[src/rtl/coin_acceptor_if.sv]
// Coin acceptor port bundle: raw sensor/hold inputs and registered coin-code outputs.
interface coin_acceptor_if #(
  parameter int DEPTH = 4
);
  logic [2:0]              coin_in;
  logic                    hold;
  logic [1:0]              amt;
  logic                    reject;
  logic                    full;
  logic [$clog2(DEPTH):0]  pending;

  modport master (
    output coin_in, hold,
    input  amt, reject, full, pending
  );

  modport slave (
    input  coin_in, hold,
    output amt, reject, full, pending
  );
endinterface

[src/rtl/coin_acceptor.sv]
// Coin acceptor front end: per-channel debounce, rising-edge coin events, coin FIFO, amt code output.
// Optional COIN_ACCEPTOR_SYNC_EN adds a 2-flop synchronizer on each coin_in bit.
module coin_acceptor #(
  parameter int DEBOUNCE = 4,
  parameter int DEPTH    = 4
) (
  input logic            clk,
  input logic            rst,
  coin_acceptor_if.slave bus
);
  localparam int        AW      = $clog2(DEPTH);
  localparam int        PW      = $clog2(DEPTH) + 1;
  localparam logic [7:0] DB_LAST = 8'(DEBOUNCE - 1);

  function automatic logic [1:0] coin_code(input logic [2:0] ev);
    case (ev)
      3'b001:  return 2'd0;
      3'b010:  return 2'd1;
      3'b100:  return 2'd2;
      default: return 2'd3;
    endcase
  endfunction

  logic [2:0]    sample_p0;
  logic [7:0]    cnt_p1 [3];
  logic [2:0]    level_p1;
  logic [2:0]    level_p2;
  logic [2:0]    rise_p2;
  logic          multi_p2;
  logic          single_p2;
  logic          push_p2;
  logic          pop_p2;
  logic [1:0]    mem [DEPTH];
  logic [AW-1:0] wr_ptr;
  logic [AW-1:0] rd_ptr;
  logic [PW-1:0] count;
  logic [PW-1:0] count_next;
  logic          full_r;
  logic [1:0]    amt_r;
  logic          reject_r;

  // Stage p0: sensor sample, optionally synchronized
`ifdef COIN_ACCEPTOR_SYNC_EN
  logic [2:0] meta_p0;
  logic [2:0] sync_p0;

  always_ff @(posedge clk) begin
    if (rst) begin
      meta_p0 <= '0;
      sync_p0 <= '0;
    end else begin
      meta_p0 <= bus.coin_in;
      sync_p0 <= meta_p0;
    end
  end

  assign sample_p0 = sync_p0;
`else
  assign sample_p0 = bus.coin_in;
`endif

  // Stage p1: debounced stable level; p2 keeps the previous level for edge detection
  always_ff @(posedge clk) begin
    if (rst) begin
      for (int i = 0; i < 3; i++) cnt_p1[i] <= '0;
      level_p1 <= '0;
      level_p2 <= '0;
    end else begin
      level_p2 <= level_p1;
      for (int i = 0; i < 3; i++) begin
        if (sample_p0[i] == level_p1[i]) begin
          cnt_p1[i] <= '0;
        end else if (cnt_p1[i] == DB_LAST) begin
          level_p1[i] <= sample_p0[i];
          cnt_p1[i]   <= '0;
        end else begin
          cnt_p1[i] <= cnt_p1[i] + 8'd1;
        end
      end
    end
  end

  // Stage p2: event resolution and FIFO push/pop decisions
  assign rise_p2    = level_p1 & ~level_p2;
  assign multi_p2   = (rise_p2 & (rise_p2 - 3'd1)) != 3'd0;
  assign single_p2  = (rise_p2 != 3'd0) && !multi_p2;
  // Fullness is the registered pre-pop value, so a full FIFO never accepts a push-through.
  assign push_p2    = single_p2 && !full_r;
  assign pop_p2     = (count != '0) && !bus.hold;
  assign count_next = count + PW'(push_p2) - PW'(pop_p2);

  always_ff @(posedge clk) begin
    if (push_p2) mem[wr_ptr] <= coin_code(rise_p2);
  end

  // Stage p3: registered outputs and FIFO bookkeeping
  always_ff @(posedge clk) begin
    if (rst) begin
      wr_ptr   <= '0;
      rd_ptr   <= '0;
      count    <= '0;
      full_r   <= 1'b0;
      amt_r    <= 2'd3;
      reject_r <= 1'b0;
    end else begin
      if (push_p2) wr_ptr <= wr_ptr + AW'(1);
      if (pop_p2)  rd_ptr <= rd_ptr + AW'(1);
      count    <= count_next;
      full_r   <= (count_next == PW'(DEPTH));
      amt_r    <= pop_p2 ? mem[rd_ptr] : 2'd3;
      reject_r <= multi_p2 || (single_p2 && full_r);
    end
  end

  assign bus.amt     = amt_r;
  assign bus.reject  = reject_r;
  assign bus.full    = full_r;
  assign bus.pending = count;
endmodule

[src/flat_wrapper.sv]
// flat-port wrapper written by rule: the top's interface ports become plain ports
module coin_acceptor_flat 
#(
  parameter int DEBOUNCE = 4,
  parameter int DEPTH    = 4
)
  (clk, rst, bus_coin_in, bus_hold, bus_amt, bus_reject, bus_full, bus_pending);
  coin_acceptor_if #(.DEPTH(DEPTH)) bus_i ();
  input logic clk;
  input logic rst;
  input wire logic [$bits(bus_i.coin_in)-1:0] bus_coin_in;
  input wire logic [$bits(bus_i.hold)-1:0] bus_hold;
  output wire logic [$bits(bus_i.amt)-1:0] bus_amt;
  output wire logic [$bits(bus_i.reject)-1:0] bus_reject;
  output wire logic [$bits(bus_i.full)-1:0] bus_full;
  output wire logic [$bits(bus_i.pending)-1:0] bus_pending;
  assign bus_i.coin_in = bus_coin_in;
  assign bus_i.hold = bus_hold;
  assign bus_amt = bus_i.amt;
  assign bus_reject = bus_i.reject;
  assign bus_full = bus_i.full;
  assign bus_pending = bus_i.pending;
  coin_acceptor #(.DEBOUNCE(DEBOUNCE), .DEPTH(DEPTH)) u_core (.clk(clk), .rst(rst), .bus(bus_i));
endmodule
[config.mk]
export PLATFORM = asap7
export DESIGN_NAME = coin_acceptor_flat
export DESIGN_NICKNAME = d
export VERILOG_FILES = /design/src/rtl/coin_acceptor_if.sv /design/src/rtl/coin_acceptor.sv /design/src/flat_wrapper.sv
export SDC_FILE = /design/constraint.sdc
export NUM_CORES = 1
export LEC_CHECK = 0
export BUFFER_PORTS_ARGS = -buffer_cell BUFx2_ASAP7_75t_R
export CAP_MARGIN = 10
export CORE_MARGIN = 0.75
export CORE_UTILIZATION = 39
export CORNER = TC
export CTS_BUF_LIST = BUFx8_ASAP7_75t_R
export CTS_CLUSTER_DIAMETER = 8
export DETAILED_ROUTE_END_ITERATION = 8
export GPL_TIMING_DRIVEN = 0
export PLACE_DENSITY = 0.69
export SKIP_CTS_REPAIR_TIMING = 1
export SLEW_MARGIN = 25
export SYNTH_ARGS = -nofsm -noshare
export SYNTH_HDL_FRONTEND = slang
export SYNTH_SLANG_ARGS = --single-unit
[constraint.sdc]
# times in ps, capacitances in fF
create_clock -name clk -period 415 [get_ports clk]
set_input_delay 20.75 -clock clk [delete_from_list [all_inputs] [get_ports clk]]
set_output_delay 20.75 -clock clk [all_outputs]
set_load 0.5 [all_outputs]
==> results of run 1 <==
## per-stage QoR
step	hold slack, ps	util
after detailed placement	57.9	0.426
after global routing	20.5	0.439
after CTS	19.0	0.439
final	18.9	0.439
after floorplan	51.6	-
after global placement	57.6	0.426
## worst min path at each step
stage                           startpoint             endpoint  slack [ps]  cells past startpoint
after floorplan                   bus_hold      u_core.bus.full          52                      4
after global placement    u_core.mem[0][0]     u_core.mem[0][0]          58                      1
after detailed placement  u_core.mem[0][0]     u_core.mem[0][0]          58                      1
after CTS                   bus_coin_in[0]  u_core.cnt_p1[0][1]          19                      4
after global routing        bus_coin_in[0]  u_core.cnt_p1[0][1]          20                      4
final                       bus_coin_in[0]  u_core.cnt_p1[0][1]          19                      4
## power breakdown
part / total [mW] / leakage, nW / switching, mW / internal [mW]
logic: 0.0681 / 21.7 / 0.0307 / 0.0374
clock network: 0.0942 / 1.50 / 0.0493 / 0.0449
registers: 0.170 / 10.7 / 0.0127 / 0.157
## cell families (layout without fill, tap and decap cells)
family | Yosys count | in the layout
buffers and inverters | 37 | 56
adders and majority gates | 2 | 2
xor gates and xnor gates | 13 | 13
and+or+nand+nor | 103 | 103
AOI/OAI and AO/OA | 45 | 45
DFF | 49 | 49
## state kept, by name (all words and copies together), names as in the netlist
register	count
u_core.bus.reject	1
u_core.mem	8
u_core.cnt_p1	24
u_core.rd_ptr	2
u_core.bus.full	1
u_core.bus.pending	3
u_core.level_p1	3
u_core.bus.amt	2
u_core.wr_ptr	2
u_core.level_p2	3
## layout by cell type (no fill, tap or decap)
cell	instances
AND2x2	10
AND2x4	3
AND3x1	21
AND4x1	8
AND5x2	1
AO21x1	9
AO21x2	1
AO221x1	1
AOI211x1	1
AOI21x1	2
BUFx2	15
BUFx8	5
DFFHQNx1	49
FAx1	1
INVx1	33
INVx2	1
INVx5	2
MAJx2	1
NAND2x1	23
NAND2x2	1
NOR2x1	8
NOR3x1	3
OA211x2	11
OA21x2	7
OAI21x1	11
OAI22x1	2
OR2x2	3
OR3x1	17
OR4x1	5
XNOR2x2	5
XOR2x2	8
## worst reg2reg max path, stage by stage, from the launching register on
cell,delay (ps)
DFFHQNx1,67
INVx1,27
OA211x2,43
OA211x2,41
OAI21x1,23
INVx1,16
FAx1,25
XNOR2x2,41
XNOR2x2,29
NAND2x1,12
AOI211x1,17
## layer usage
metal | up-vias | track usage
M6 | 0 | 0
M4 | 10 | 0.0158
M1 | 875 | -
M2 | 1105 | 0.121
M3 | 43 | 0.105
M7 | - | 0
M5 | 0 | 0.0161
## layout make-up
type	instances	area share
inverter	33	0.0388
timing repair buffer	11	0.0215
clock buffer	5	0.0235
tap	68	0.0532
clock inverter	3	0.00705
buffer	4	0.00783
multi-input combinational	163	0.464
sequential	49	0.384
==> results list, run 1 <==
- Status: completed
- Root Buffer Master: BUFx8
- Y dimension of the die: 10.7 um
- Area growth from synthesis to layout: 11.8%
- Hold violation total from the final report: 0
- Proportion of layout cells with a drive suffix above 1: 0.276
- DRT M2 WL: 206 um
* Post-synth ARST share: 0
- The finished cells cover 37.2 um^2.
- In the final layout, the multi-input gates occupy 17.3 um^2.
- The first global-routing pass estimated 789 um of wire.
- The via count of the first global-routing pass came to 1937.
- During placement, the flow inserted port buffers numbering 11.
- Sorting the synthesized cells by how often they occur yields 49 x DFFHQNx1, 33 x INVx1, 23 x NAND2x1.
- The initialized floorplan defines 34 standard-cell rows.
* Static leakage: 33.9 nW
- In the final layout, flip-flops and latches occupy 14.3 um^2.
* Via-per-instance ratio: 6.05
- Counting buffers and inverters, the worst setup path is 10 cells deep.
- Prior to clock tree synthesis, the placed netlist has a worst setup slack of 56.7 ps.
- Following the worst setup path forward leads to its endpoint at u_core.bus.full.
* Remaining global-route overflow: 0
- Number of remaining DRC errors: 0
* Required time of the critical path: 451 ps
- Most area-hungry cell type in the Yosys netlist: DFFHQNx1
- Clock Skews: 2.70 ps
- Setup repair after global routing left no endpoint under its margin.
- In this run the power density over the cells is 8910 mW/mm^2.
- The critical path starts at u_core.level_p1[2].
- Placed cell count: 328
* Total of max-cap violations: 0
- First DRT Iteration DRCs: 22
* Reg-to-reg critical path endpoint: u_core.bus.full
* Xor and xnor area share after synthesis: 0.0626
- Slew Limit Fails: 0
- Summed over all nets, wire length on M3 after detailed routing comes to 229 um.
* Clock transition at the registers of the reported paths: 19 ps
- The cell family contributing the most delay on the critical path is compound AO/OA/AOI/OAI gates.
- By area the synthesized netlist is led by DFFHQNx1 43%, NAND2x1 6.0%, AND3x1 5.5%.
* Final estimated routing congestion in global placement: 0.527
* HPWL after detailed placement: 344 um
- When the netlist entered floorplanning its net count stood at 256.
- The clock passes through at most 2 buffers.
- Largest net degree at the start of global routing: 17
- Placeable core area: 84.8 um^2
- DR vias: 2033
- Placed standard-cell area: 36.1 um^2
* Compound-gate portion of the synthesized area: 0.151
* Largest family of logic cells by synthesized area: simple AND/OR/NAND/NOR gates
* Library cell contributing the largest single delay on the critical path: DFFHQNx1
- Setup violations remaining at the end of the flow were counted as 0.
- In this run the worst hold path is classified as in2reg.
- Headroom to the max-slew limit came out at 0.786.
* Length of the first detailed-routing pass in iterations: 3
* Post-synthesis register bit count: 49
- Synthesized netlist cell count: 249
- Crit-path cells: INVx1 -> OA211x2 -> OA211x2 -> OAI21x1 -> INVx1 -> FAx1 -> XNOR2x2 -> XNOR2x2 -> NAND2x1 -> AOI211x1
* Number of sinks driven by the clock tree: 49
- Fmax achieved: 2830 MHz
- Crit Path Class: reg2reg
* Adder and majority gate portion of the synthesized area: 0.0101
* Routed length on M4: 13 um
* Chip width: 10.7 um
- The H-tree was split into 2 levels.
* Remaining antenna violation count: 0
- TritonCTS built the clock tree.
* Cell area after synthesis: 33.3 um^2
* Antenna diodes: 0
- For this run, the slowest stage of the critical path takes 67 ps.
* Tcrit/Tclk final: 0.851
* Power consumption: 332 uW
- DIE AREA: 115 um^2
- Area share of and/or/nand/nor cells after synthesis: 0.296
- WL per Instance: 1.36 um
* Average size of a mapped cell: 0.134 um^2
- In the post-synthesis netlist, the cell with the most instances is DFFHQNx1.
- Clock period minus worst slack: 353 ps
- Worst reg2reg path depth: 10
* Number of synthesis warnings: 1
- Critical path peak fanout: 5
- The initial utilization of the core area, before any placement, comes to 0.393.
- In the synthesized netlist the dominant register cell turns out to be DFFHQNx1.
- The routed design has 458 um of wire.
- In this run the top signal layer used is M5.
- The finished layout holds 336 standard cells, fillers aside.
- Fraction of synthesized cell area taken by the top area cell type: 0.429
- Crit path buffers/inverters: 2
- Distinct cell type count of the synthesized netlist: 28
* Gr usage total: 0.0530
* Total number of nets in the final design: 274
- Across all setup checks in the final design, the least slack found is 62.0 ps.
- Worst endpoint data arrival time: 389 ps
- Pin slew with the least headroom to its limit: 68.5 ps
- Of the synthesized area, sequential elements account for 0.429.
- In this run the critical register-to-register path is launched from u_core.level_p1[2].
- In this run the register-to-register setup slack is 62 ps.
- STA classifies the critical path startpoint as a flip-flop.
- Setup total negative slack on the finished layout was measured at 0 ps.
- Crit. End Element: flip-flop
- For this design the top-level I/O count stands at 13.
* Maximum VDD drop: 2640 uV
- Later-pin clock latency in the skew report: 49 ps
* TritonCTS Buffers: 5
- The filler cells instantiated in the layout total 439.
(Power assumes the default switching activity.)
==> run 2, diff against run 1 <==
==> constraint.sdc (replaced) <==
# times in ps, capacitances in fF
create_clock -name clk -period 360 [get_ports clk]
set_input_delay 18 -clock clk [delete_from_list [all_inputs] [get_ports clk]]
set_output_delay 18 -clock clk [all_outputs]
set_load 1 [all_outputs]
==> run 2 against run 1 <==
Critical path depth is the same. Largest cell class unchanged. Flip-flop and latch count unchanged. Die area unchanged. Highest routed layer unchanged. Via count down 0.25%. Worst hold slack got worse by 2.7 ps. Register-to-register slack lost 45 ps. Wire length is 0.44% higher. Sequential power grew 15%. Final cell count up 0.89%.
==> results list, run 2 (synthesized netlist as in run 1, its figures left out) <==
* Length of the first detailed-routing pass in iterations: 2 (-1)
- Leaving out fill and tap cells, the most frequent cell in the layout is DFFHQNx1.
- From synthesis to final layout, the design area changed by 13.0%.
- Number of sinks driven by the clock tree: 49 (unchanged)
- The total routing resource utilization after global routing came to 0.0530 (unchanged).
- Placed cell count: 328 (unchanged)
* End of the worst hold path: u_core.cnt_p1[0][1]
- First DRT Iteration DRCs: 34 (+55%)
* Number of I/O port buffers: 11 (unchanged)
- The starting utilization of the core area was 0.393 (unchanged).
- Total wirelength of the detailed-routed design: 460 um (+0.44%)
- The setup slack at placement was 1.75 ps (-55.0 ps).
- By startpoint and endpoint, the worst setup path is classified as reg2reg.
- In this run the worst hold path is classified as in2reg.
- The worst setup slack after layout is 17.4 ps (-44.6 ps).
* Startpoint types: flip-flop
- Total number of nets in the final design: 277 (+1.1%)
- Vias in the first global route: 1937 (unchanged)
- The leakage power is 34.8 nW (+2.7%).
- Largest register FFs: 24 (unchanged)
- The first-pass GRT wire length is 789 um (unchanged).
* Remaining antenna violation count: 0 (unchanged)
* Hold Path Stages: 4 (unchanged)
- The data arrival at the endpoint of the critical path came to 379 ps (-10 ps).
- Tracing the worst setup path back leads to its startpoint at u_core.level_p1[0].
- The worst register-to-register path begins at u_core.level_p1[0].
- The largest registers in the layout are u_core.cnt_p1 x24, u_core.mem x8.
* Power consumption: 384 uW (+16%)
* Most flop-heavy register: u_core.cnt_p1
* Later-pin clock latency in the skew report: 49 ps (about the same)
- Library cell contributing the largest single delay on the critical path: DFFHQNx1
- The maximum clock skew at final layout came to 2.55 ps (-0.145 ps).
- Critical path peak fanout: 7 (+2)
* HPWL after detailed placement: 344 um (unchanged)
* Placed standard-cell area: 36.1 um^2 (unchanged)
* Final Cell Area: 37.6 um^2 (+1.1%)
- Clk buf depth: 2 (unchanged)
* Most frequent cells in the layout: 49 x DFFHQNx1, 31 x INVx1, 21 x NAND2x1, 21 x AND3x1, 17 x OR3x1
- The worst-case hold slack was 16.3 ps (-2.66 ps).
- STA classifies the critical path endpoint as a flip-flop.
* Setup tns final: 0 ps (unchanged)
* Total of max-cap violations: 0 (unchanged)
* Unrepaired setup endpoints after global routing: false
- Hold violation total from the final report: 0 (unchanged)
* Maximum VDD drop: 3210 uV (+22%)
- The normalized max-slew margin is 0.786 (about the same).
- Remaining global-route overflow: 0 (unchanged)
- The mean routed wirelength per cell is 1.36 um (-0.45%).
- The delay contributed by the slowest stage of the critical path was 62 ps (-4 ps).
- The routed via count divided by cell count was 5.98 (-1.1%).
- TritonCTS Buffers: 5 (unchanged)
- The transition at the pin with the smallest max-transition slack is 68.4 ps (-0.190 ps).
- The number of max-slew violations in the final report was 0 (unchanged).
- The clock slew at the register clock pins of the worst setup and hold paths came to 19 ps (about the same).
- Setup violations, final: 0 (unchanged)
- The flow ran to the end, and the final reports show no timing, DRC or antenna violations.
* I/O pin count: 13 (unchanged)
* Fmax achieved: 2920 MHz (+3.0%)
- Antenna diodes: 0 (unchanged)
- Clock tree from TritonCTS: built
- R2R Setup Slk: 17 ps (-45 ps)
* Reg-to-reg critical path endpoint: u_core.bus.full
* Pwr per Cell Area: 10200 mW/mm^2 (+14%)
- Chip width: 10.7 um (unchanged)
- Clock period minus worst slack: 343 ps (-10.4 ps)
* Worst reg2reg path depth: 10 (unchanged)
* Y dimension of the die: 10.7 um (unchanged)
- Post-layout instance count excluding filler cells: 339 (+0.89%)
- Number of remaining DRC errors: 0 (unchanged)
- The number of standard-cell rows in the floorplan came to 34 (unchanged).
- The critical path goes through INVx1 -> NAND2x2 -> OA211x2 -> OAI21x1 -> INVx1 -> FAx1 -> XNOR2x2 -> XNOR2x2 -> NAND2x1 -> AOI211x1.
- Post-layout util: 0.444 (+0.00482)
* H-tree depth reported by CTS: 2 (unchanged)
* Root Buffer Master: BUFx8
* DR vias: 2028 (-0.25%)
- The core area is 84.8 um^2 (unchanged).
- The final RePlAce weighted congestion came to 0.527 (unchanged).
- In this run the most critical hold path is launched from bus_coin_in[0].
- Largest net degree at the start of global routing: 17 (unchanged)
- DIE AREA: 115 um^2 (unchanged)
- Proportion of layout cells with a drive suffix above 1: 0.299 (+0.0228)
* Tcrit/Tclk final: 0.952 (+0.101)
- Required time of the critical path: 396 ps (-55 ps)
## run 2: cell count changes in the layout (fill, tap and decap cells not counted)
| cell | previous run | this run |
|---|---|---|
| BUFx3 | 0 | 3 |
| NAND2x1 | 23 | 21 |
| NAND2x2 | 1 | 3 |
| INVx1 | 33 | 31 |
| INVx2 | 1 | 3 |
## run 2: worst max-delay path, delay by kind of cell (launching register included)
| kind | cells | cell delay, ps |
|---|---|---|
| AOI/OAI and AO/OA | 3 | 92 |
| xor gates and xnor gates | 2 | 70 |
| DFF | 1 | 62 |
| buffers and inverters | 2 | 46 |
| and+or+nand+nor | 2 | 33 |
| adders and majority gates | 1 | 25 |
## run 2: layout make-up
class / count / area [um^2]
tap: 68 / 1.98
clock buffer: 5 / 0.875
timing repair buffer: 14 / 1.06
buffer: 4 / 0.292
clock inverter: 3 / 0.262
multi-input combinational: 163 / 17.4
sequential: 49 / 14.3
fill: 440 / 47.1
inverter: 33 / 1.47
## run 2: power by group
part | leakage [nW] | internal, mW | switching [mW]
clock network | 1.50 | 0.0518 | 0.0567
logic | 22.6 | 0.0433 | 0.0364
registers | 10.7 | 0.181 | 0.0147
## run 2: metal layers
metal / GRT usage / routed length (um)
M2: 0.121 / 204
M3: 0.105 / 230
M5: 0.0161 / 8
M4: 0.0158 / 16
M7: 0 / 0
M6: 0 / 0
## run 2: worst max-delay path by stage
stage                                 end  slack [ps]
after floorplan           u_core.bus.full          20
after global placement    u_core.bus.full           5
after detailed placement  u_core.bus.full           2
after CTS                 u_core.bus.full           3
after global routing      u_core.bus.full           3
final                     u_core.bus.full          17
